This design was run with modified .lib files in place of the original ASAP7 PDK's. Gate delays, capacitances and power were changed (see the excerpt below), so these are not the results of the original ASAP7. The PDK's .lef, .gds and wire RC files are unchanged.

### src/rtl/vga_pkg.sv
// Shared definitions for the framebuffer fetch / pixel unpack stage:
// pixel format, fetch FSM states and pack-to-pixel extraction.
package vga_pkg;

    localparam int PWIDTH    = 6;
    localparam int FIELD_W   = 2;
    localparam int RED_LSB   = 4;
    localparam int GREEN_LSB = 2;
    localparam int BLUE_LSB  = 0;

    typedef enum logic [2:0] {
        IDLE,
        RD0,
        RD1,
        RD2,
        WAIT
    } fetchStateT;

    // Pack is {byte2, byte1, byte0}; pixels are packed little-endian, 6 bits each.
    function automatic logic [PWIDTH-1:0] pixExtract(input logic [23:0] pack,
                                                     input logic [1:0]  idx);
        logic [PWIDTH-1:0] pix;
        case (idx)
            2'd0:    pix = pack[5:0];
            2'd1:    pix = pack[11:6];
            2'd2:    pix = pack[17:12];
            default: pix = pack[23:18];
        endcase
        return pix;
    endfunction

endpackage

### src/rtl/vunpack_if.sv
// Byte-wide synchronous framebuffer read port: the unpacker is the master,
// the RAM is the slave (data returns the cycle after the address is sampled).
interface vunpack_if #(
    parameter int AWIDTH = 16
);
    logic [AWIDTH-1:0] MemAddr;
    logic              MemRe;
    logic [7:0]        MemData;

    modport master (output MemAddr, MemRe, input MemData);
    modport slave  (input MemAddr, MemRe, output MemData);
endinterface

### src/rtl/vdelay.sv
// N-stage single-bit delay line with asynchronous active-high reset.
module vdelay #(
    parameter int N = 4
) (
    input  logic Clk,
    input  logic Reset,
    input  logic Din,
    output logic Dout
);

    logic [N-1:0] shiftQ;

    generate
        if (N > 1) begin : gMulti
            always_ff @(posedge Clk or posedge Reset) begin
                if (Reset) shiftQ <= '0;
                else       shiftQ <= {shiftQ[N-2:0], Din};
            end
        end else begin : gSingle
            always_ff @(posedge Clk or posedge Reset) begin
                if (Reset) shiftQ <= '0;
                else       shiftQ <= Din;
            end
        end
    endgenerate

    assign Dout = shiftQ[N-1];

endmodule

### src/rtl/vunpack.sv
// Framebuffer fetch and pixel unpack: reads a 3-byte pack per address strobe
// and serialises four 2:2:2 RGB pixels, blanked outside the active window.
//
// state | meaning
// IDLE  | no fetch in flight, accepts a strobe
// RD0   | byte 0 address on the bus
// RD1   | byte 1 address on the bus
// RD2   | byte 2 address on the bus, byte 0 captured
// WAIT  | byte 2 returning; pack loads on exit, accepts a strobe
module vunpack
    import vga_pkg::*;
#(
    parameter int AWIDTH   = 16,
    parameter int BLANKDLY = 4
) (
    input  logic              PixelClk,
    input  logic              Reset,
    input  logic [AWIDTH-1:0] AddrIn,
    input  logic              AddrStb,
    input  logic              IsActHorz,
    input  logic              IsActVert,
    vunpack_if.master         mem,
    output logic [1:0]        RedOut,
    output logic [1:0]        GreenOut,
    output logic [1:0]        BlueOut,
    output logic              Overrun
);

    fetchStateT        state, stateNext;
    logic [AWIDTH-1:0] reqAddr;
    logic [AWIDTH-1:0] memAddrQ, memAddrNext;
    logic              memReQ, memReNext;
    logic [7:0]        byte0, byte1;
    logic [23:0]       packQ;
    logic [1:0]        pixLeft;
    logic [PWIDTH-1:0] pixReg;
    logic              overrunQ;
    logic              accept, busy, loadPack, capB0, capB1;
    logic              actDly;

    assign accept = AddrStb && ((state == IDLE) || (state == WAIT));
    assign busy   = (state == RD0) || (state == RD1) || (state == RD2);

    always_ff @(posedge PixelClk or posedge Reset) begin
        if (Reset) state <= IDLE;
        else       state <= stateNext;
    end

    always_comb begin
        stateNext   = state;
        memAddrNext = memAddrQ;
        memReNext   = memReQ;
        loadPack    = 1'b0;
        capB0       = 1'b0;
        capB1       = 1'b0;
        case (state)
            IDLE: begin
                if (accept) begin
                    stateNext   = RD0;
                    memAddrNext = AddrIn;
                    memReNext   = 1'b1;
                end
            end
            RD0: begin
                stateNext   = RD1;
                memAddrNext = reqAddr + AWIDTH'(1);
            end
            RD1: begin
                stateNext   = RD2;
                memAddrNext = reqAddr + AWIDTH'(2);
                capB0       = 1'b1;
            end
            RD2: begin
                stateNext = WAIT;
                memReNext = 1'b0;
                capB1     = 1'b1;
            end
            WAIT: begin
                loadPack = 1'b1;
                if (accept) begin
                    stateNext   = RD0;
                    memAddrNext = AddrIn;
                    memReNext   = 1'b1;
                end else begin
                    stateNext = IDLE;
                end
            end
            default: begin
                stateNext = IDLE;
                memReNext = 1'b0;
            end
        endcase
    end

    always_ff @(posedge PixelClk or posedge Reset) begin
        if (Reset) begin
            reqAddr  <= '0;
            memAddrQ <= '0;
            memReQ   <= 1'b0;
            byte0    <= '0;
            byte1    <= '0;
            overrunQ <= 1'b0;
        end else begin
            memAddrQ <= memAddrNext;
            memReQ   <= memReNext;
            if (accept) reqAddr <= AddrIn;
            if (capB0)  byte0   <= mem.MemData;
            if (capB1)  byte1   <= mem.MemData;
            if (AddrStb && busy) overrunQ <= 1'b1;
        end
    end

    // Byte 2 bypasses straight from the RAM so a strobe every 4 cycles leaves no pixel gap.
    always_ff @(posedge PixelClk or posedge Reset) begin
        if (Reset) begin
            packQ   <= '0;
            pixReg  <= '0;
            pixLeft <= '0;
        end else if (loadPack) begin
            packQ   <= {mem.MemData, byte1, byte0};
            pixReg  <= pixExtract({mem.MemData, byte1, byte0}, 2'd0);
            pixLeft <= 2'd3;
        end else if (pixLeft != 2'd0) begin
            pixReg  <= pixExtract(packQ, 2'd0 - pixLeft);
            pixLeft <= pixLeft - 2'd1;
        end else begin
            pixReg  <= '0;
        end
    end

    vdelay #(
        .N (BLANKDLY)
    ) uActDelay (
        .Clk   (PixelClk),
        .Reset (Reset),
        .Din   (IsActHorz & IsActVert),
        .Dout  (actDly)
    );

    assign mem.MemAddr = memAddrQ;
    assign mem.MemRe   = memReQ;
    assign Overrun     = overrunQ;
    assign RedOut      = actDly ? pixReg[RED_LSB   +: FIELD_W] : '0;
    assign GreenOut    = actDly ? pixReg[GREEN_LSB +: FIELD_W] : '0;
    assign BlueOut     = actDly ? pixReg[BLUE_LSB  +: FIELD_W] : '0;

endmodule

### src/flat_wrapper.sv
// flat-port wrapper written by rule: the top's interface ports become plain ports
module vunpack_flat import vga_pkg::*;
#(
    parameter int AWIDTH   = 16,
    parameter int BLANKDLY = 4
)
  (PixelClk, Reset, AddrIn, AddrStb, IsActHorz, IsActVert, RedOut, GreenOut, BlueOut, Overrun, mem_MemAddr, mem_MemRe, mem_MemData);
  vunpack_if #(.AWIDTH(AWIDTH)) mem_i ();
  input  logic PixelClk;
  input  logic Reset;
  input  logic [AWIDTH-1:0] AddrIn;
  input  logic AddrStb;
  input  logic IsActHorz;
  input  logic IsActVert;
  output logic [1:0] RedOut;
  output logic [1:0] GreenOut;
  output logic [1:0] BlueOut;
  output logic Overrun;
  output wire logic [$bits(mem_i.MemAddr)-1:0] mem_MemAddr;
  output wire logic [$bits(mem_i.MemRe)-1:0] mem_MemRe;
  input wire logic [$bits(mem_i.MemData)-1:0] mem_MemData;
  assign mem_MemAddr = mem_i.MemAddr;
  assign mem_MemRe = mem_i.MemRe;
  assign mem_i.MemData = mem_MemData;
  vunpack #(.AWIDTH(AWIDTH), .BLANKDLY(BLANKDLY)) u_core (.PixelClk(PixelClk), .Reset(Reset), .AddrIn(AddrIn), .AddrStb(AddrStb), .IsActHorz(IsActHorz), .IsActVert(IsActVert), .mem(mem_i), .RedOut(RedOut), .GreenOut(GreenOut), .BlueOut(BlueOut), .Overrun(Overrun));
endmodule
### config.mk
export PLATFORM = asap7
export DESIGN_NAME = vunpack_flat
export DESIGN_NICKNAME = d
export VERILOG_FILES = /design/src/rtl/vga_pkg.sv /design/src/rtl/vunpack_if.sv /design/src/rtl/vdelay.sv /design/src/rtl/vunpack.sv /design/src/flat_wrapper.sv
export SDC_FILE = /design/constraint.sdc
export NUM_CORES = 1
export LEC_CHECK = 0
export ABC_AREA = 1
export BUFFER_PORTS_ARGS = -buffer_cell BUFx3_ASAP7_75t_R
export CAP_MARGIN = 30
export CORE_MARGIN = 1
export CORE_UTILIZATION = 34
export CORNER = TC
export CTS_CLUSTER_SIZE = 25
export DETAILED_ROUTE_END_ITERATION = 10
export MAX_ROUTING_LAYER = M5
export PLACE_DENSITY = 0.62
export RECOVER_POWER = 25
export SLEW_MARGIN = 20
export SYNTH_ARGS = -nofsm -noshare
export SYNTH_HDL_FRONTEND = slang
export SYNTH_HIERARCHICAL = 1
export SYNTH_MINIMUM_KEEP_SIZE = 0
export SYNTH_SLANG_ARGS = --single-unit
export TC_NLDM_LIB_FILES = /design/modified/asap7sc7p5t_AO_RVT_TT_nldm_211120.lib /design/modified/asap7sc7p5t_INVBUF_RVT_TT_nldm_220122.lib /design/modified/asap7sc7p5t_OA_RVT_TT_nldm_211120.lib /design/modified/asap7sc7p5t_SIMPLE_RVT_TT_nldm_211120.lib /design/modified/asap7sc7p5t_SEQ_RVT_TT_nldm_220123.lib
### constraint.sdc
# times in ps, capacitances in fF
create_clock -name PixelClk -period 220 [get_ports PixelClk]
set_clock_uncertainty 5 [all_clocks]
set_input_delay 44 -clock PixelClk [delete_from_list [all_inputs] [get_ports PixelClk]]
set_output_delay 44 -clock PixelClk [all_outputs]
set_load 2 [all_outputs]
### asap7_excerpts/config.mk
# Some lines of asap7/config.mk
# The design's config.mk overrides what is set with ?=.
export DONT_USE_CELLS          = *x1p*_ASAP7* *xp*_ASAP7*
export DONT_USE_CELLS          += SDF* ICG*
export MIN_ROUTING_LAYER       ?= M2
export MIN_CLK_ROUTING_LAYER   ?= M4
export MAX_ROUTING_LAYER       ?= M7
### asap7_excerpts/tech.lef
# Some lines of asap7/lef/asap7_tech_1x_201209.lef
LAYER M1
  TYPE ROUTING ;
  DIRECTION VERTICAL ;
  PITCH 0.036 ;
  WIDTH 0.018 ;
END M1
LAYER M2
  TYPE ROUTING ;
  DIRECTION HORIZONTAL ;
  WIDTH 0.018 ;
  PITCH 0.045 0.036 ;
END M2
LAYER M3
  TYPE ROUTING ;
  DIRECTION VERTICAL ;
  PITCH 0.036 ;
  WIDTH 0.018 ;
END M3
LAYER M4
  TYPE ROUTING ;
  DIRECTION HORIZONTAL ;
  PITCH 0.048 ;
  WIDTH 0.024 ;
END M4
LAYER M5
  TYPE ROUTING ;
  DIRECTION VERTICAL ;
  PITCH 0.048 ;
  WIDTH 0.024 ;
END M5
LAYER M6
  TYPE ROUTING ;
  DIRECTION HORIZONTAL ;
  PITCH 0.064 ;
  WIDTH 0.032 ;
END M6
LAYER M7
  TYPE ROUTING ;
  DIRECTION VERTICAL ;
  PITCH 0.064 ;
  WIDTH 0.032 ;
  TYPE ROUTING ;
  DIRECTION VERTICAL ;
END M7
# Some lines of asap7/lef/asap7sc7p5t_28_R_1x_220121a.lef
SITE asap7sc7p5t
  CLASS CORE ;
  SIZE 0.054 BY 0.270 ;
END asap7sc7p5t
### asap7_excerpts/setRC.tcl
# Some lines of asap7/setRC.tcl
# kohm/um and fF/um, for estimates until the routed wires are extracted.
set_layer_rc -layer M2 -resistance 4.62311E-02 -capacitance 1.84542E-01
set_layer_rc -layer M3 -resistance 3.63251E-02 -capacitance 1.53955E-01
set_layer_rc -layer M4 -resistance 2.03083E-02 -capacitance 1.89434E-01
set_layer_rc -layer M5 -resistance 1.93005E-02 -capacitance 1.71593E-01
set_layer_rc -layer M6 -resistance 1.18619E-02 -capacitance 1.76146E-01
set_layer_rc -layer M7 -resistance 1.25311E-02 -capacitance 1.47030E-01
set_wire_rc -signal -resistance 3.23151E-02 -capacitance 1.73323E-01
set_wire_rc -clock -resistance 5.13971E-02 -capacitance 1.44549E-01
### asap7_excerpts/modified/cells.lib
/* modified .lib: these are not the original PDK's values */
/* An excerpt, not the whole library; the values are the modified ones that the flow read. It holds,
   for a selection of cell families, the type with the most total area after synthesis (run 1). Some
   cells of the worst setup path after layout (run 1) are included. Some of that path's arcs have
   their delay table, with only the index points near the path's slews and loads. Of an arc's
   conditions, only those that set its delay on the path are kept. The other tables are samples, cut
   to their first index points. Units and nominal conditions, the same in each file, are given once.
   Everything else is left out. */
/* /design/modified/asap7sc7p5t_AO_RVT_TT_nldm_211120.lib (modified) */
library (asap7sc7p5t_AO_RVT_TT_nldm_211120) {
  delay_model : table_lookup;
  capacitive_load_unit (1,ff);
  leakage_power_unit : "1pW";
  time_unit : "1ps";
  voltage_unit : "1V";
  input_threshold_pct_fall : 50;
  input_threshold_pct_rise : 50;
  nom_voltage : 0.7;
  output_threshold_pct_fall : 50;
  output_threshold_pct_rise : 50;
  slew_lower_threshold_pct_fall : 10;
  slew_lower_threshold_pct_rise : 10;
  slew_upper_threshold_pct_fall : 90;
  slew_upper_threshold_pct_rise : 90;
  lu_table_template (delay_template_7x7_x1) {
    variable_1 : input_net_transition;
    variable_2 : total_output_net_capacitance;
  }
  cell (AO21x1_ASAP7_75t_R) {
    area : 0.08748;
    leakage_power () {
      value : 115.266;
    }
    pin (Y) {
      direction : output;
      function : "(A1 * A2) + (B)";
    }
    pin (A1) {
      direction : input;
      capacitance : 0.539344;
    }
    pin (A2) {
      direction : input;
      capacitance : 0.552919;
    }
    pin (B) {
      direction : input;
      capacitance : 0.553615;
    }
  }
  cell (AOI21x1_ASAP7_75t_R) {
    area : 0.11664;
    pin (Y) {
      direction : output;
      function : "(!A1 * !B) + (!A2 * !B)";
      timing () {
        related_pin : "B";
        timing_sense : negative_unate;
        timing_type : combinational;
        when : "(A1 * !A2)";
        cell_rise (delay_template_7x7_x1) {
          index_1 ("10, 20");
          index_2 ("0.36, 0.72");
          values ( \
            "10.8199, 12.3418", \
            "13.731, 15.6246" \
          );
        }
      }
    }
    pin (A1) {
      direction : input;
      capacitance : 1.07914;
    }
    pin (A2) {
      direction : input;
      capacitance : 0.93439;
    }
    pin (B) {
      direction : input;
      capacitance : 1.10034;
    }
  }
}
/* /design/modified/asap7sc7p5t_INVBUF_RVT_TT_nldm_220122.lib (modified) */
library (asap7sc7p5t_INVBUF_RVT_TT_nldm_211120) {
  lu_table_template (delay_template_7x7_x1) {
    variable_1 : input_net_transition;
    variable_2 : total_output_net_capacitance;
  }
  cell (BUFx2_ASAP7_75t_R) {
    area : 0.0729;
    leakage_power () {
      value : 102.319;
    }
    pin (Y) {
      direction : output;
      function : "A";
    }
    pin (A) {
      direction : input;
      capacitance : 0.491537;
    }
  }
  cell (BUFx6f_ASAP7_75t_R) {
    area : 0.1458;
    pin (Y) {
      direction : output;
      function : "A";
      timing () {
        related_pin : "A";
        timing_sense : positive_unate;
        timing_type : combinational;
        cell_fall (delay_template_7x7_x1) {
          index_1 ("10, 20, 40, 80");
          index_2 ("5.76, 11.52, 23.04");
          values ( \
            "16.3477, 19.437, 24.9486", \
            "19.2527, 22.3423, 27.8408", \
            "24.2739, 27.4708, 33.0144", \
            "31.2529, 34.5833, 40.2704" \
          );
        }
      }
    }
    pin (A) {
      direction : input;
      capacitance : 1.10664;
    }
  }
  cell (INVx1_ASAP7_75t_R) {
    area : 0.04374;
    leakage_power () {
      value : 27.1142;
    }
    pin (Y) {
      direction : output;
      function : "!A";
      timing () {
        related_pin : "A";
        timing_sense : negative_unate;
        timing_type : combinational;
        cell_fall (delay_template_7x7_x1) {
          index_1 ("5, 10, 20");
          index_2 ("0.72, 1.44, 2.88");
          values ( \
            "4.68404, 6.54905, 10.2009", \
            "6.01616, 7.92449, 11.5727", \
            "7.88276, 10.432, 14.3533" \
          );
        }
      }
    }
    pin (A) {
      direction : input;
      capacitance : 0.495942;
    }
  }
}
/* /design/modified/asap7sc7p5t_OA_RVT_TT_nldm_211120.lib (modified) */
library (asap7sc7p5t_OA_RVT_TT_nldm_211120) {
  lu_table_template (delay_template_7x7_x1) {
    variable_1 : input_net_transition;
    variable_2 : total_output_net_capacitance;
  }
  cell (OA21x2_ASAP7_75t_R) {
    area : 0.10206;
    leakage_power () {
      value : 140.479;
    }
    pin (Y) {
      direction : output;
      function : "(A1 * B) + (A2 * B)";
      timing () {
        related_pin : "A1";
        timing_sense : positive_unate;
        timing_type : combinational;
        cell_rise (delay_template_7x7_x1) {
          index_1 ("5, 10");
          index_2 ("1.44, 2.88, 5.76");
          values ( \
            "26.9247, 31.6323, 39.803", \
            "28.866, 33.5704, 41.7311" \
          );
        }
      }
    }
    pin (A1) {
      direction : input;
      capacitance : 0.4382;
    }
    pin (A2) {
      direction : input;
      capacitance : 0.462064;
    }
    pin (B) {
      direction : input;
      capacitance : 0.452397;
    }
  }
}
/* /design/modified/asap7sc7p5t_SIMPLE_RVT_TT_nldm_211120.lib (modified) */
library (asap7sc7p5t_SIMPLE_RVT_TT_nldm_211120) {
  lu_table_template (delay_template_7x7_x1) {
    variable_1 : input_net_transition;
    variable_2 : total_output_net_capacitance;
  }
  power_lut_template (power_template_7x7_x1) {
    variable_1 : input_transition_time;
    variable_2 : total_output_net_capacitance;
  }
  cell (AND3x1_ASAP7_75t_R) {
    area : 0.08748;
    leakage_power () {
      value : 51.3876;
    }
    pin (Y) {
      direction : output;
      function : "(A * B * C)";
      timing () {
        related_pin : "C";
        timing_sense : positive_unate;
        timing_type : combinational;
        cell_rise (delay_template_7x7_x1) {
          index_1 ("10, 20");
          index_2 ("0.72, 1.44, 2.88");
          values ( \
            "17.2419, 19.899, 24.4863", \
            "18.4854, 21.1355, 25.7118" \
          );
        }
      }
      internal_power () {
        related_pin : "C";
        rise_power (power_template_7x7_x1) {
          index_1 ("5, 10, 20");
          index_2 ("0.72, 1.44");
          values ( \
            "0.10288, 0.107368", \
            "0.0994972, 0.103779", \
            "0.0945096, 0.0983947" \
          );
        }
      }
    }
    pin (A) {
      direction : input;
      capacitance : 0.607448;
    }
    pin (B) {
      direction : input;
      capacitance : 0.569605;
    }
    pin (C) {
      direction : input;
      capacitance : 0.568859;
    }
  }
  cell (NAND2x1_ASAP7_75t_R) {
    area : 0.08748;
    leakage_power () {
      value : 62.9525;
    }
    pin (Y) {
      direction : output;
      function : "(!A) + (!B)";
      timing () {
        related_pin : "A";
        timing_sense : negative_unate;
        timing_type : combinational;
        cell_rise (delay_template_7x7_x1) {
          index_1 ("5, 10");
          index_2 ("0.72, 1.44");
          values ( \
            "10.6884, 13.7415", \
            "12.4553, 15.6086" \
          );
        }
      }
    }
    pin (A) {
      direction : input;
      capacitance : 0.950576;
    }
    pin (B) {
      direction : input;
      capacitance : 0.950718;
    }
  }
  cell (NOR2x1_ASAP7_75t_R) {
    area : 0.08748;
    leakage_power () {
      value : 51.6996;
    }
    pin (Y) {
      direction : output;
      function : "(!A * !B)";
      internal_power () {
        related_pin : "B";
        rise_power (power_template_7x7_x1) {
          index_1 ("5, 10, 20");
          index_2 ("0.72, 1.44");
          values ( \
            "0.205273, 0.209296", \
            "0.198765, 0.204955", \
            "0.194297, 0.197595" \
          );
        }
      }
    }
    pin (A) {
      direction : input;
      capacitance : 0.901224;
    }
    pin (B) {
      direction : input;
      capacitance : 0.915462;
    }
  }
  cell (NOR2x2_ASAP7_75t_R) {
    area : 0.1458;
    pin (Y) {
      direction : output;
      function : "(!A * !B)";
      timing () {
        related_pin : "A";
        timing_sense : negative_unate;
        timing_type : combinational;
        cell_fall (delay_template_7x7_x1) {
          index_1 ("20, 40");
          index_2 ("1.44, 2.88");
          values ( \
            "15.4886, 18.7256", \
            "20.5804, 24.9777" \
          );
        }
      }
    }
    pin (A) {
      direction : input;
      capacitance : 1.73771;
    }
    pin (B) {
      direction : input;
      capacitance : 1.84575;
    }
  }
  cell (OR2x2_ASAP7_75t_R) {
    area : 0.08748;
    leakage_power () {
      value : 102.126;
    }
    pin (Y) {
      direction : output;
      function : "(A) + (B)";
      timing () {
        related_pin : "A";
        timing_sense : positive_unate;
        timing_type : combinational;
        cell_rise (delay_template_7x7_x1) {
          index_1 ("5, 10");
          index_2 ("1.44, 2.88");
          values ( \
            "21.4936, 25.4128", \
            "23.543, 27.4807" \
          );
        }
      }
    }
    pin (A) {
      direction : input;
      capacitance : 0.440844;
    }
    pin (B) {
      direction : input;
      capacitance : 0.453065;
    }
  }
  cell (TIEHIx1_ASAP7_75t_R) {
    area : 0.04374;
    leakage_power () {
      value : 0.666393;
    }
    pin (H) {
      direction : output;
      function : "1";
    }
  }
  cell (XOR2x2_ASAP7_75t_R) {
    area : 0.16038;
    leakage_power () {
      value : 145.97;
    }
    pin (Y) {
      direction : output;
      function : "(A * !B) + (!A * B)";
      timing () {
        related_pin : "A";
        timing_sense : positive_unate;
        timing_type : combinational;
        when : "!B";
        cell_rise (delay_template_7x7_x1) {
          index_1 ("5, 10");
          index_2 ("1.44, 2.88, 5.76");
          values ( \
            "22.1734, 25.9339, 32.3788", \
            "23.3346, 27.0925, 33.5373" \
          );
        }
      }
    }
    pin (A) {
      direction : input;
      capacitance : 0.84717;
    }
    pin (B) {
      direction : input;
      capacitance : 0.894269;
    }
  }
}
/* /design/modified/asap7sc7p5t_SEQ_RVT_TT_nldm_220123.lib (modified) */
library (asap7sc7p5t_SEQ_RVT_TT_nldm_220123) {
  lu_table_template (delay_template_7x7) {
    variable_1 : input_net_transition;
    variable_2 : total_output_net_capacitance;
  }
  power_lut_template (passive_power_template_7x1) {
    variable_1 : input_transition_time;
  }
  cell (DFFASRHQNx1_ASAP7_75t_R) {
    area : 0.37908;
    leakage_power () {
      value : 144.278;
    }
    pin (QN) {
      direction : output;
      function : "IQN";
      timing () {
        related_pin : "CLK";
        timing_sense : non_unate;
        timing_type : rising_edge;
        cell_fall (delay_template_7x7) {
          index_1 ("20, 40");
          index_2 ("1.44, 2.88, 5.76, 11.52");
          values ( \
            "44.2518, 50.6143, 60.0164, 75.1513", \
            "48.2173, 54.5817, 63.9866, 79.1322" \
          );
        }
      }
    }
    pin (CLK) {
      direction : input;
      capacitance : 0.370319;
      internal_power () {
        when : "(!D * !RESETN * !SETN * !QN)";
        rise_power (passive_power_template_7x1) {
          index_1 ("5, 10");
          values ( \
            "0.267014, 0.264108" \
          );
        }
      }
    }
    pin (D) {
      direction : input;
      capacitance : 0.449343;
    }
    pin (RESETN) {
      direction : input;
      capacitance : 0.591832;
    }
    pin (SETN) {
      direction : input;
      capacitance : 0.86356;
    }
    ff (IQN,IQNN) {
      clear : "!SETN";
      clocked_on : "CLK";
      next_state : "!D";
      preset : "!RESETN";
    }
  }
}
The following results are with the modified .lib, not the original.
Use of the excerpt's cells after synthesis (run 1)
Instances and area
  DFFASRHQNx1: count 83, total area 31.464 um2
  AND3x1: count 68, total area 5.949 um2
  NOR2x1: count 51, total area 4.461 um2
  AO21x1: count 49, total area 4.287 um2
  INVx1: count 85, total area 3.718 um2
  AOI21x1: count 31, total area 3.616 um2
  OA21x2: count 21, total area 2.143 um2
  OR2x2: count 12, total area 1.050 um2
  BUFx2: count 14, total area 1.021 um2
  NAND2x1: count 11, total area 0.962 um2
  XOR2x2: count 3, total area 0.481 um2
  BUFx6f: count 2, total area 0.292 um2
  NOR2x2: count 1, total area 0.146 um2
  TIEHIx1: count 2, total area 0.087 um2
  types not in the excerpt (14): count 73, total area 7.509 um2
  all cells: count 506, total area 67.185 um2

Worst setup path after layout (run 1), arc by arc
Loads are pin plus wire capacitance. Wire resistance can move a delay away from a plain table lookup.
Start of the path
  path kind: flip-flop to flip-flop
  launch clock arrival: 51.4 ps
Arc by arc
  DFFASRHQNx1: pins CLK->QN, edges rise->fall, input wire delay 0.0 ps, slew at the input 21.1 ps, fanout 5, load 3.70 fF, arc delay 53.3 ps
  INVx1: pins A->Y, edges fall->rise, input wire delay 0.4 ps, slew at the input 31.5 ps, fanout 2, load 1.41 fF, arc delay 14.1 ps
  AND3x2: pins A->Y, edges rise->rise, input wire delay 0.1 ps, slew at the input 16.1 ps, fanout 6, load 7.25 fF, arc delay 30.9 ps
  NOR2x2: pins A->Y, edges rise->fall, input wire delay 1.7 ps, slew at the input 29.9 ps, fanout 2, load 2.33 fF, arc delay 20.3 ps
  BUFx6f: pins A->Y, edges fall->fall, input wire delay 0.1 ps, slew at the input 20.2 ps, fanout 12, load 11.84 fF, arc delay 20.8 ps
  AOI21x1: pins B->Y, edges fall->rise, input wire delay 3.6 ps, slew at the input 19.8 ps, fanout 1, load 0.66 fF, arc delay 15.2 ps
  AND3x1: pins C->Y, edges rise->rise, input wire delay 0.1 ps, slew at the input 17.7 ps, fanout 1, load 0.69 fF, arc delay 18.1 ps
  INVx1: pins A->Y, edges rise->fall, input wire delay 0.1 ps, slew at the input 8.8 ps, fanout 1, load 1.13 fF, arc delay 6.7 ps
  AOI21x1: pins A2->Y, edges fall->rise, input wire delay 0.1 ps, slew at the input 8.0 ps, fanout 1, load 0.63 fF, arc delay 11.3 ps
End of the path
  arrival time: 248.3 ps
  required time: 256.2 ps
  path slack: 7.9 ps

The following results are with the modified .lib, not the original.
==> impl_results.md, run 1 <==
* Avg Inst Size Synth at 0.133 µm²
* Kind of cell adding the most delay to the critical path: simple AND/OR/NAND/NOR gates
* Post-synth cell types at 28
* First drt pass iteration count at 4
* WL final at 1390 µm
* Synth-to-Final Area Change at 19.6%
* VDD IR-drop max at 7.54 mV
* Worst skew pair latency at 53 ps
* Clock root cell: BUFx4
* Syn Std Cell Area at 67.2 µm²
* Pint at 1.36 mW
* M2 Wirelength at 597 µm
* CP Capture Type: register
* PwrDens at 29,300 nW/µm²
* Post-CTS setup buffers at 0
* Placed cells at 740
* CTS tree: done
* CTS buffer count at 9
* Instance count of the mapped netlist at 506
* Arrival @ worst endpoint at 248 ps
* Core ar. at 193 µm²
* Cell leakage power at 35.2 nW
* Slew margin rel. at 0.485
* Top cells by area, synth: DFFASRHQNx1 (47%), AND3x1 (8.9%), NOR2x1 (6.6%), AO21x1 (6.4%), INVx1 (5.5%)
* Clock Tree Buf Depth at 2
* Core Rows at 51
* Sw frac at 0.423
* Largest net degree at the start of global routing at 37
* H-tree levels at 3
* Sequential Power Share at 0.374
* Area share of the largest cell type after synthesis at 0.468
* DRT iter0 DRCs at 115
* # diodes at 0
* Synthesis-stage register bit count at 83
* Via density at 6.26
* Period utilisation layout at 0.964
* Share of cells above drive strength 1 at 0.272
* Remaining Overflow, GRT at 0
* Worst-path fanout max at 12
* M4 wire length at 87 µm
* First-pass GRT wire length at 2270 µm
* RSZ-0062 raised after global routing: false
* GPL Wtd Cong at 0.613
* Max Slew Vio Count at 0
* # nets final at 682
* Utilization after layout at 0.417
* Die area at 258 µm²
* Average wire per standard cell at 1.82 µm
* Total global-route track usage at 0.0884
* Post-Layout Cell Count at 760
* Finish-stage setup viols at 0
* Die X at 16.1 µm
* Number of remaining DRC errors at 0
* Initial Util at 0.349
* Combinational fraction of design power at 0.532
* DIE HEIGHT at 16.1 µm
* CP Data Required Time at 256 ps
* Startpoint types: register
* Worst hold path class: primary input to register
* Total Power at 2.36 mW
* Reg clk slew, reported paths at 23 ps
* Post-route ant nets at 0
* Sequential area share after synthesis at 0.468
* Commonest cells after routing, fill and taps aside: INVx1 (86), DFFASRHQNx1 (83), TIEHIx1 (83)
* Min Clock Period, post-route at 212 ps
* Outcome: finished clean
* WS Path Type: register to register
* IO buf count at 52
* M3 wire length at 662 µm
* Via count at 4,754
* Vias in the first global route at 4,490
* Clock power frac at 0.094
* Ys Warns at 34
* MaxCap Viol Count at 0
* Worst slew pin tran at 165 ps
* Leading cell type in the layout, fill and taps excluded: INVx1
* Critical Path Max Stage Delay at 53 ps
* Area leader, netlist: DFFASRHQNx1
* WP buf/inv at 3
* # IOs at 53
* Critical Path Slowest Stage Cell: DFFASRHQNx1
* Psw at 0.998 mW
* Final Hold Fails at 0
* Crit-path cells: INVx1, AND3x2, NOR2x2, BUFx6f, AOI21x1, AND3x1, INVx1, AOI21x1
* Max Clk Rate at 4720 MHz
* Hpwl dp at 1020 µm
* CTS Sinks at 83
* Hold slack at 7.51 ps
-- worst paths after layout --
path	slack (ps)	cells past startpoint	startpoint	end
worst max register to register	8	8	u_core/state[1]	u_core/mem.MemAddr[12]
min in group asynchronous	18	4	Reset	u_core/uActDelay/shiftQ[2]
worst min register to register	27	1	u_core/uActDelay/shiftQ[1]	u_core/uActDelay/shiftQ[2]
max in group asynchronous	54	4	Reset	u_core/byte0[7]
worst min-delay path	8	2	mem_MemData[6]	u_core/byte1[6]
worst max-delay path	8	8	u_core/state[1]	u_core/mem.MemAddr[12]
-- cell type report --
| cell class | count | area (µm²) |
|---|---|---|
| tie | 83 | 3.63 |
| tap | 102 | 2.97 |
| clock inverter | 7 | 0.933 |
| inverter | 95 | 4.36 |
| multi-input combinational | 305 | 29.3 |
| clock buffer | 9 | 0.919 |
| fill | 1010 | 112 |
| sequential | 83 | 31.5 |
| timing repair buffer | 76 | 6.78 |
-- routing by layer --
layer,GRT usage,share of wire,vias up
M7,-,0,-
M2,0.166,0.43,2672
M1,-,-,1817
M3,0.130,0.48,232
M4,0.0149,0.063,33
M5,0.0225,0.027,0
M6,-,0,0
-- per-stage QoR --
| stage | setup TNS [ps] | setup WS, ps | instance area, µm² |
|---|---|---|---|
| floorplan | 0 | 23.0 | 70.7 |
| global placement | 0 | 2.82 | 78.4 |
| detailed placement | -0.500 | -0.500 | 78.4 |
| CTS | 0 | 11.9 | 80.5 |
| global route | 0 | 0.996 | 80.4 |
| finish | 0 | 7.94 | 80.4 |
-- cells by family (layout without fill, tap and decap cells) --
logic type | count (synthesis) | in the layout | share of synthesized area
other cells | 2 | 83 | 0.00130
simple gates | 184 | 184 | 0.245
compound gates | 118 | 118 | 0.184
xor+xnor | 3 | 3 | 0.00716
flops | 83 | 83 | 0.468
buf+inv | 116 | 187 | 0.0944
-- power by group through the flow --
stage	Clock [mW]	Sequential, mW	Combinational [mW]
final	0.221	0.881	1.25
after global routing	0.237	0.895	1.33
after CTS	0.225	0.883	1.26
after detailed placement	0	0.894	1.25
after global placement	0	0.893	1.24
after floorplan	0	0.874	1.07
-- state kept, by name (all words and copies together), names as in the netlist --
register                 cells
u_core/byte0                 8
u_core/Overrun               1
u_core/pixLeft               2
u_core/pixReg                6
u_core/mem.MemRe             1
u_core/packQ                18
u_core/state                 3
u_core/mem.MemAddr          16
u_core/reqAddr              16
u_core/uActDelay/shiftQ      4
u_core/byte1                 8
-- what timing repair did --
action	4_1_cts	5_1_grt
hold buffers	4	0
gates resized for setup	1	0
endpoints found under the setup margin	1	0
hold endpoints to repair	5	0
-- synth_stat cells (all sizes together) --
cell type	count
XOR2	3
NOR3	1
INV	95
OA22	2
OR2	12
BUF	21
AOI21	31
OR3	2
OA21	21
AOI22	8
TIEHI	2
AO22	1
AND2	35
AO21	49
DFFASRHQN	83
AND3	71
NOR2	52
NAND2	11
OAI21	6
Note: power is estimated with default switching activity, not from simulation.
==> run 2: changes to the inputs <==
clock period = 260 ps   (was 220 ps; I/O delays follow)
The following results are with the modified .lib, not the original.
==> impl_results.md, run 2 (synthesis gave the netlist of run 1 again) <==
* Outcome: finished clean
* M2 Wirelength at 560 µm
* M4 wire length at 100 µm
* WL final at 1350 µm
* Worst reg-to-reg path cell count at 9
* WS Path Type: register to register
* # diodes at 0
* Max Clk Rate at 4260 MHz
* Remaining Overflow, GRT at 0
* Core ar. at 193 µm²
* Seq. cell area at 31.5 µm²
* Sequential Power Share at 0.368
* Clock root cell: BUFx4
* Multi-input combinational cell area at 29.3 µm²
* H-tree levels at 3
* Worst skew pair latency at 52 ps
* Worst-path fanout max at 15
* Hold path depth at 2
* Average wire per standard cell at 1.82 µm
* Capturing point of the worst reg2reg path: u_core/mem.MemAddr[10]
* Cell leakage power at 35.0 nW
* RSZ-0062 raised after global routing: false
* Hold Crit Start: IsActHorz
* Initial Util at 0.349
* Commonest cells after routing, fill and taps aside: INVx1 (86), DFFASRHQNx1 (83), TIEHIx1 (83)
* Utilization after layout at 0.415
* Max reg flops at 18
* Arrival @ worst endpoint at 268 ps
* Core Rows at 51
* Leading cell type in the layout, fill and taps excluded: INVx1
* Hpwl dp at 1000 µm
* Vias in the first global route at 4,386
* Hold slack at 9.46 ps
* MaxCap Viol Count at 0
* Synth-to-Final Area Change at 19.0%
* Psw at 0.830 mW
* Setup TNS at 0 ps
* # IOs at 53
* Sw frac at 0.408
* PwrDens at 25,400 nW/µm²
* IO buf count at 52
* Die X at 16.1 µm
* DRT iter0 DRCs at 47
* Worst slew pin tran at 188 ps
* GPL Wtd Cong at 0.607
* Die area at 258 µm²
* Post-route ant nets at 0
* Reg clk slew, reported paths at 19 ps
* Internal reg-to-reg setup slack at 25 ps
* Period utilisation layout at 0.902
* Worst hold path class: primary input to register
* Slew margin rel. at 0.412
* CTS Sinks at 83
* Startpoint types: register
* Via count at 4,606
* Setup slack after layout at 25.4 ps
* Share of cells above drive strength 1 at 0.255
* Final Hold Fails at 0
* Largest net degree at the start of global routing at 59
* M3 wire length at 656 µm
* Total global-route track usage at 0.0860
* Min Clock Period, post-route at 235 ps
* Post_cts resized at 0
* First-pass GRT wire length at 2200 µm
* # nets final at 668
* Number of remaining DRC errors at 0
* Clock power frac at 0.125
* Total Power at 2.03 mW
* DIE HEIGHT at 16.1 µm
* CTS tree: done
* Combinational fraction of design power at 0.506
* Hold Path End: u_core/uActDelay/shiftQ[0]
* Pint at 1.20 mW
* CTS buffer count at 9
* Largest Register: u_core/packQ
* Worst slack at placement at 25.2 ps
* RR Startpoint: u_core/state[1]
* Finish-stage setup viols at 0
* First drt pass iteration count at 3
* Via density at 6.17
* # fillers at 958
* Max Slew Vio Count at 0
* VDD IR-drop max at 5.77 mV
* CP Data Required Time at 293 ps
* Clock Tree Buf Depth at 2
* CP Capture Type: register
==> run 2: worst max-delay path, stage by stage (launching register included) <==
cell and delay (ps):
DFFASRHQNx1 53, INVx1 14, AND3x1 26, BUFx3 24, INVx3 18, AND3x4 25, INVx2 9, OA21x2 27
INVx1 7, AOI21x1 12
==> run 2: stage by stage <==
stage          cells  area (µm²)
2_1_floorplan    587        70.7
3_3_place_gp     729        77.2
3_5_place_dp     729        77.2
4_1_cts          746        80.1
5_1_grt          746        80.0
6_report         746        80.0
==> run 2: metal layers <==
metal,share of wire,GRT usage,vias up
M7,0,-,-
M6,0,-,0
M5,0.027,0.0189,0
M4,0.074,0.0200,35
M3,0.48,0.129,252
M2,0.41,0.156,2530
M1,-,-,1789
==> run 2: power by group through the flow <==
| stage | clock network (mW) | registers, mW | logic (mW) |
|---|---|---|---|
| 2_1_floorplan | 0 | 0.739 | 0.903 |
| 3_3_place_gp | 0 | 0.758 | 1.02 |
| 3_5_place_dp | 0 | 0.759 | 1.03 |
| 4_1_cts | 0.258 | 0.749 | 1.03 |
| 5_1_grt | 0.270 | 0.760 | 1.09 |
| 6_report | 0.255 | 0.749 | 1.03 |
==> run 2: worst max-delay path by stage <==
stage                         start                     end  slack [ps]
finish              u_core/state[1]  u_core/mem.MemAddr[10]          25
global route        u_core/state[1]  u_core/mem.MemAddr[10]          15
CTS                 u_core/state[1]  u_core/mem.MemAddr[10]          25
detailed placement  u_core/state[1]  u_core/mem.MemAddr[10]          25
global placement    u_core/state[1]  u_core/mem.MemAddr[10]          32
floorplan           u_core/state[1]   u_core/mem.MemAddr[9]          63
==> run 2: final cells by class <==
class                           count  area share
Inverter                           95      0.0545
Tie cell                           83      0.0454
Multi-Input combinational cell    305       0.366
Timing Repair Buffer               62      0.0671
Clock buffer                       13      0.0301
Sequential cell                    83       0.393
Tap cell                          102      0.0372
Clock inverter                      3     0.00602
==> run 2: timing repair <==
item,CTS,global route
hold endpoints to repair,4,0
hold buffers,1,0
setup buffers,0,0
==> run 3: changes to the inputs <==
PLACE_DENSITY = 0.51   (was 0.62)
The following results are with the modified .lib, not the original.
==> impl_results.md, run 3 (synthesis gave the netlist of run 1 again) <==
* Outcome: finished clean
* First drt pass iteration count at 3
* Average wire per standard cell at 1.91 µm
* H-tree levels at 3
* RSZ-0062 raised after global routing: false
* Max reg flops at 18
* Initial Util at 0.349
* Clock root cell: BUFx4
* Worst reg-to-reg path cell count at 8
* Remaining Overflow, GRT at 0
* # fillers at 1,040
* Finish-stage setup viols at 0
* Total Power at 1.98 mW
* Psw at 0.823 mW
* CTS tree: done
* IO buf count at 52
* Hpwl dp at 1030 µm
* Vias in the first global route at 4,325
* Setup slack after layout at 23.3 ps
* Startpoint types: register
* Min Clock Period, post-route at 237 ps
* Setup TNS at 0 ps
* Die X at 16.1 µm
* Max Slew Vio Count at 0
* Slew margin rel. at 0.369
* Via count at 4,576
* Reg clk slew, reported paths at 18 ps
* VDD IR-drop max at 5.19 mV
* DIE HEIGHT at 16.1 µm
* CTS Sinks at 83
* Post-CTS setup buffers at 0
* Worst-path fanout max at 10
* Number of remaining DRC errors at 0
* Total global-route track usage at 0.0895
* Worst hold path class: primary input to register
* Cell leakage power at 34.1 nW
* WS Path Type: register to register
* Commonest cells after routing, fill and taps aside: INVx1 (86), DFFASRHQNx1 (83), TIEHIx1 (83)
* MaxCap Viol Count at 0
* Post-route ant nets at 0
* GPL Wtd Cong at 0.567
* DRT iter0 DRCs at 73
* Via density at 6.15
* Largest net degree at the start of global routing at 63
* # IOs at 53
* Period utilisation layout at 0.911
* Die area at 258 µm²
* CP Data Required Time at 293 ps
* Clock Tree Buf Depth at 2
* Hold path depth at 2
* Pint at 1.16 mW
* Share of cells above drive strength 1 at 0.252
* Largest Register: u_core/packQ
* Internal reg-to-reg setup slack at 23 ps
* Clock power frac at 0.102
* Worst slack at placement at 25.0 ps
* Combinational fraction of design power at 0.520
* Sw frac at 0.415
* Core Rows at 51
* Synth-to-Final Area Change at 17.5%
* Leading cell type in the layout, fill and taps excluded: INVx1
* # diodes at 0
* Worst slew pin tran at 202 ps
* Arrival @ worst endpoint at 270 ps
* Final Hold Fails at 0
* PwrDens at 25,100 nW/µm²
* CP Capture Type: register
* CTS buffer count at 9
* Sequential Power Share at 0.378
* WL final at 1420 µm
* Max Clk Rate at 4220 MHz
* First-pass GRT wire length at 2270 µm
* Core ar. at 193 µm²
* Worst skew pair latency at 51 ps
* # nets final at 666
run 3: cell count changes in the layout (fill, tap and decap cells not counted), sizes merged:
cell | before | now
BUF | 75 | 74
CKINVDC | 1 | 0
run 3: what timing repair did:
| item | CTS | global route |
|---|---|---|
| hold buffers | 1 | 0 |
| hold endpoints to repair | 4 | 0 |
| resized for setup | 0 | 0 |
| endpoints found under the setup margin | 0 | 0 |
run 3: worst paths after layout:
kind / from / endpoint
max: u_core/state[1] / u_core/mem.MemAddr[12]
min: IsActHorz / u_core/uActDelay/shiftQ[0]
max reg2reg: u_core/state[1] / u_core/mem.MemAddr[12]
min reg2reg: u_core/uActDelay/shiftQ[2] / u_core/uActDelay/shiftQ[3]
max in group asynchronous: Reset / u_core/mem.MemAddr[3]
min in group asynchronous: Reset / u_core/uActDelay/shiftQ[3]
run 3: layout make-up:
| cell class | count | area (µm²) | area share |
|---|---|---|---|
| well taps | 102 | 2.97 | 0.0377 |
| repair buffers | 60 | 5.31 | 0.0672 |
| flip-flops and latches | 83 | 31.5 | 0.398 |
| clock inverters | 2 | 0.160 | 0.00203 |
| tie cells | 83 | 3.63 | 0.0460 |
| clock buffers | 14 | 1.78 | 0.0225 |
| inverters | 95 | 4.36 | 0.0552 |
| multi-input cells | 305 | 29.3 | 0.371 |
run 3: power groups by stage:
stage	Combinational, mW	Sequential [mW]	Clock [mW]
finish	1.03	0.750	0.202
global route	1.10	0.762	0.219
CTS	1.04	0.751	0.206
detailed placement	1.04	0.760	0
global placement	1.03	0.759	0
floorplan	0.903	0.739	0
run 3: metrics by stage:
| step | cell area [µm²] | utilization | std cells | hold WS, ps |
|---|---|---|---|---|
| 2_1_floorplan | 70.7 | - | 587 | 29.0 |
| 3_3_place_gp | 77.1 | 0.400 | 727 | 29.7 |
| 3_5_place_dp | 77.1 | 0.400 | 727 | 29.4 |
| 4_1_cts | 79.1 | 0.411 | 744 | 7.74 |
| 5_1_grt | 79.0 | 0.410 | 744 | 6.78 |
| 6_report | 79.0 | 0.410 | 744 | 11.2 |
run 3: critical path: stages, from the launching register on:
cell,delay [ps]
DFFASRHQNx1,53
INVx1,13
AND3x1,37
NOR2x2,38
BUFx6f,27
AOI21x1,14
AND3x1,18
INVx1,6
AOI21x1,11
run 3: layer usage:
metal / track usage / vias up / wire length [µm] / part of all wire
M1: - / 1785 / - / -
M2: 0.182 / 2591 / 673 / 0.47
M3: 0.121 / 166 / 632 / 0.45
M4: 0.0157 / 34 / 75 / 0.053
M5: 0.0213 / 0 / 37 / 0.026
M6: - / 0 / 0 / 0
M7: - / - / 0 / 0
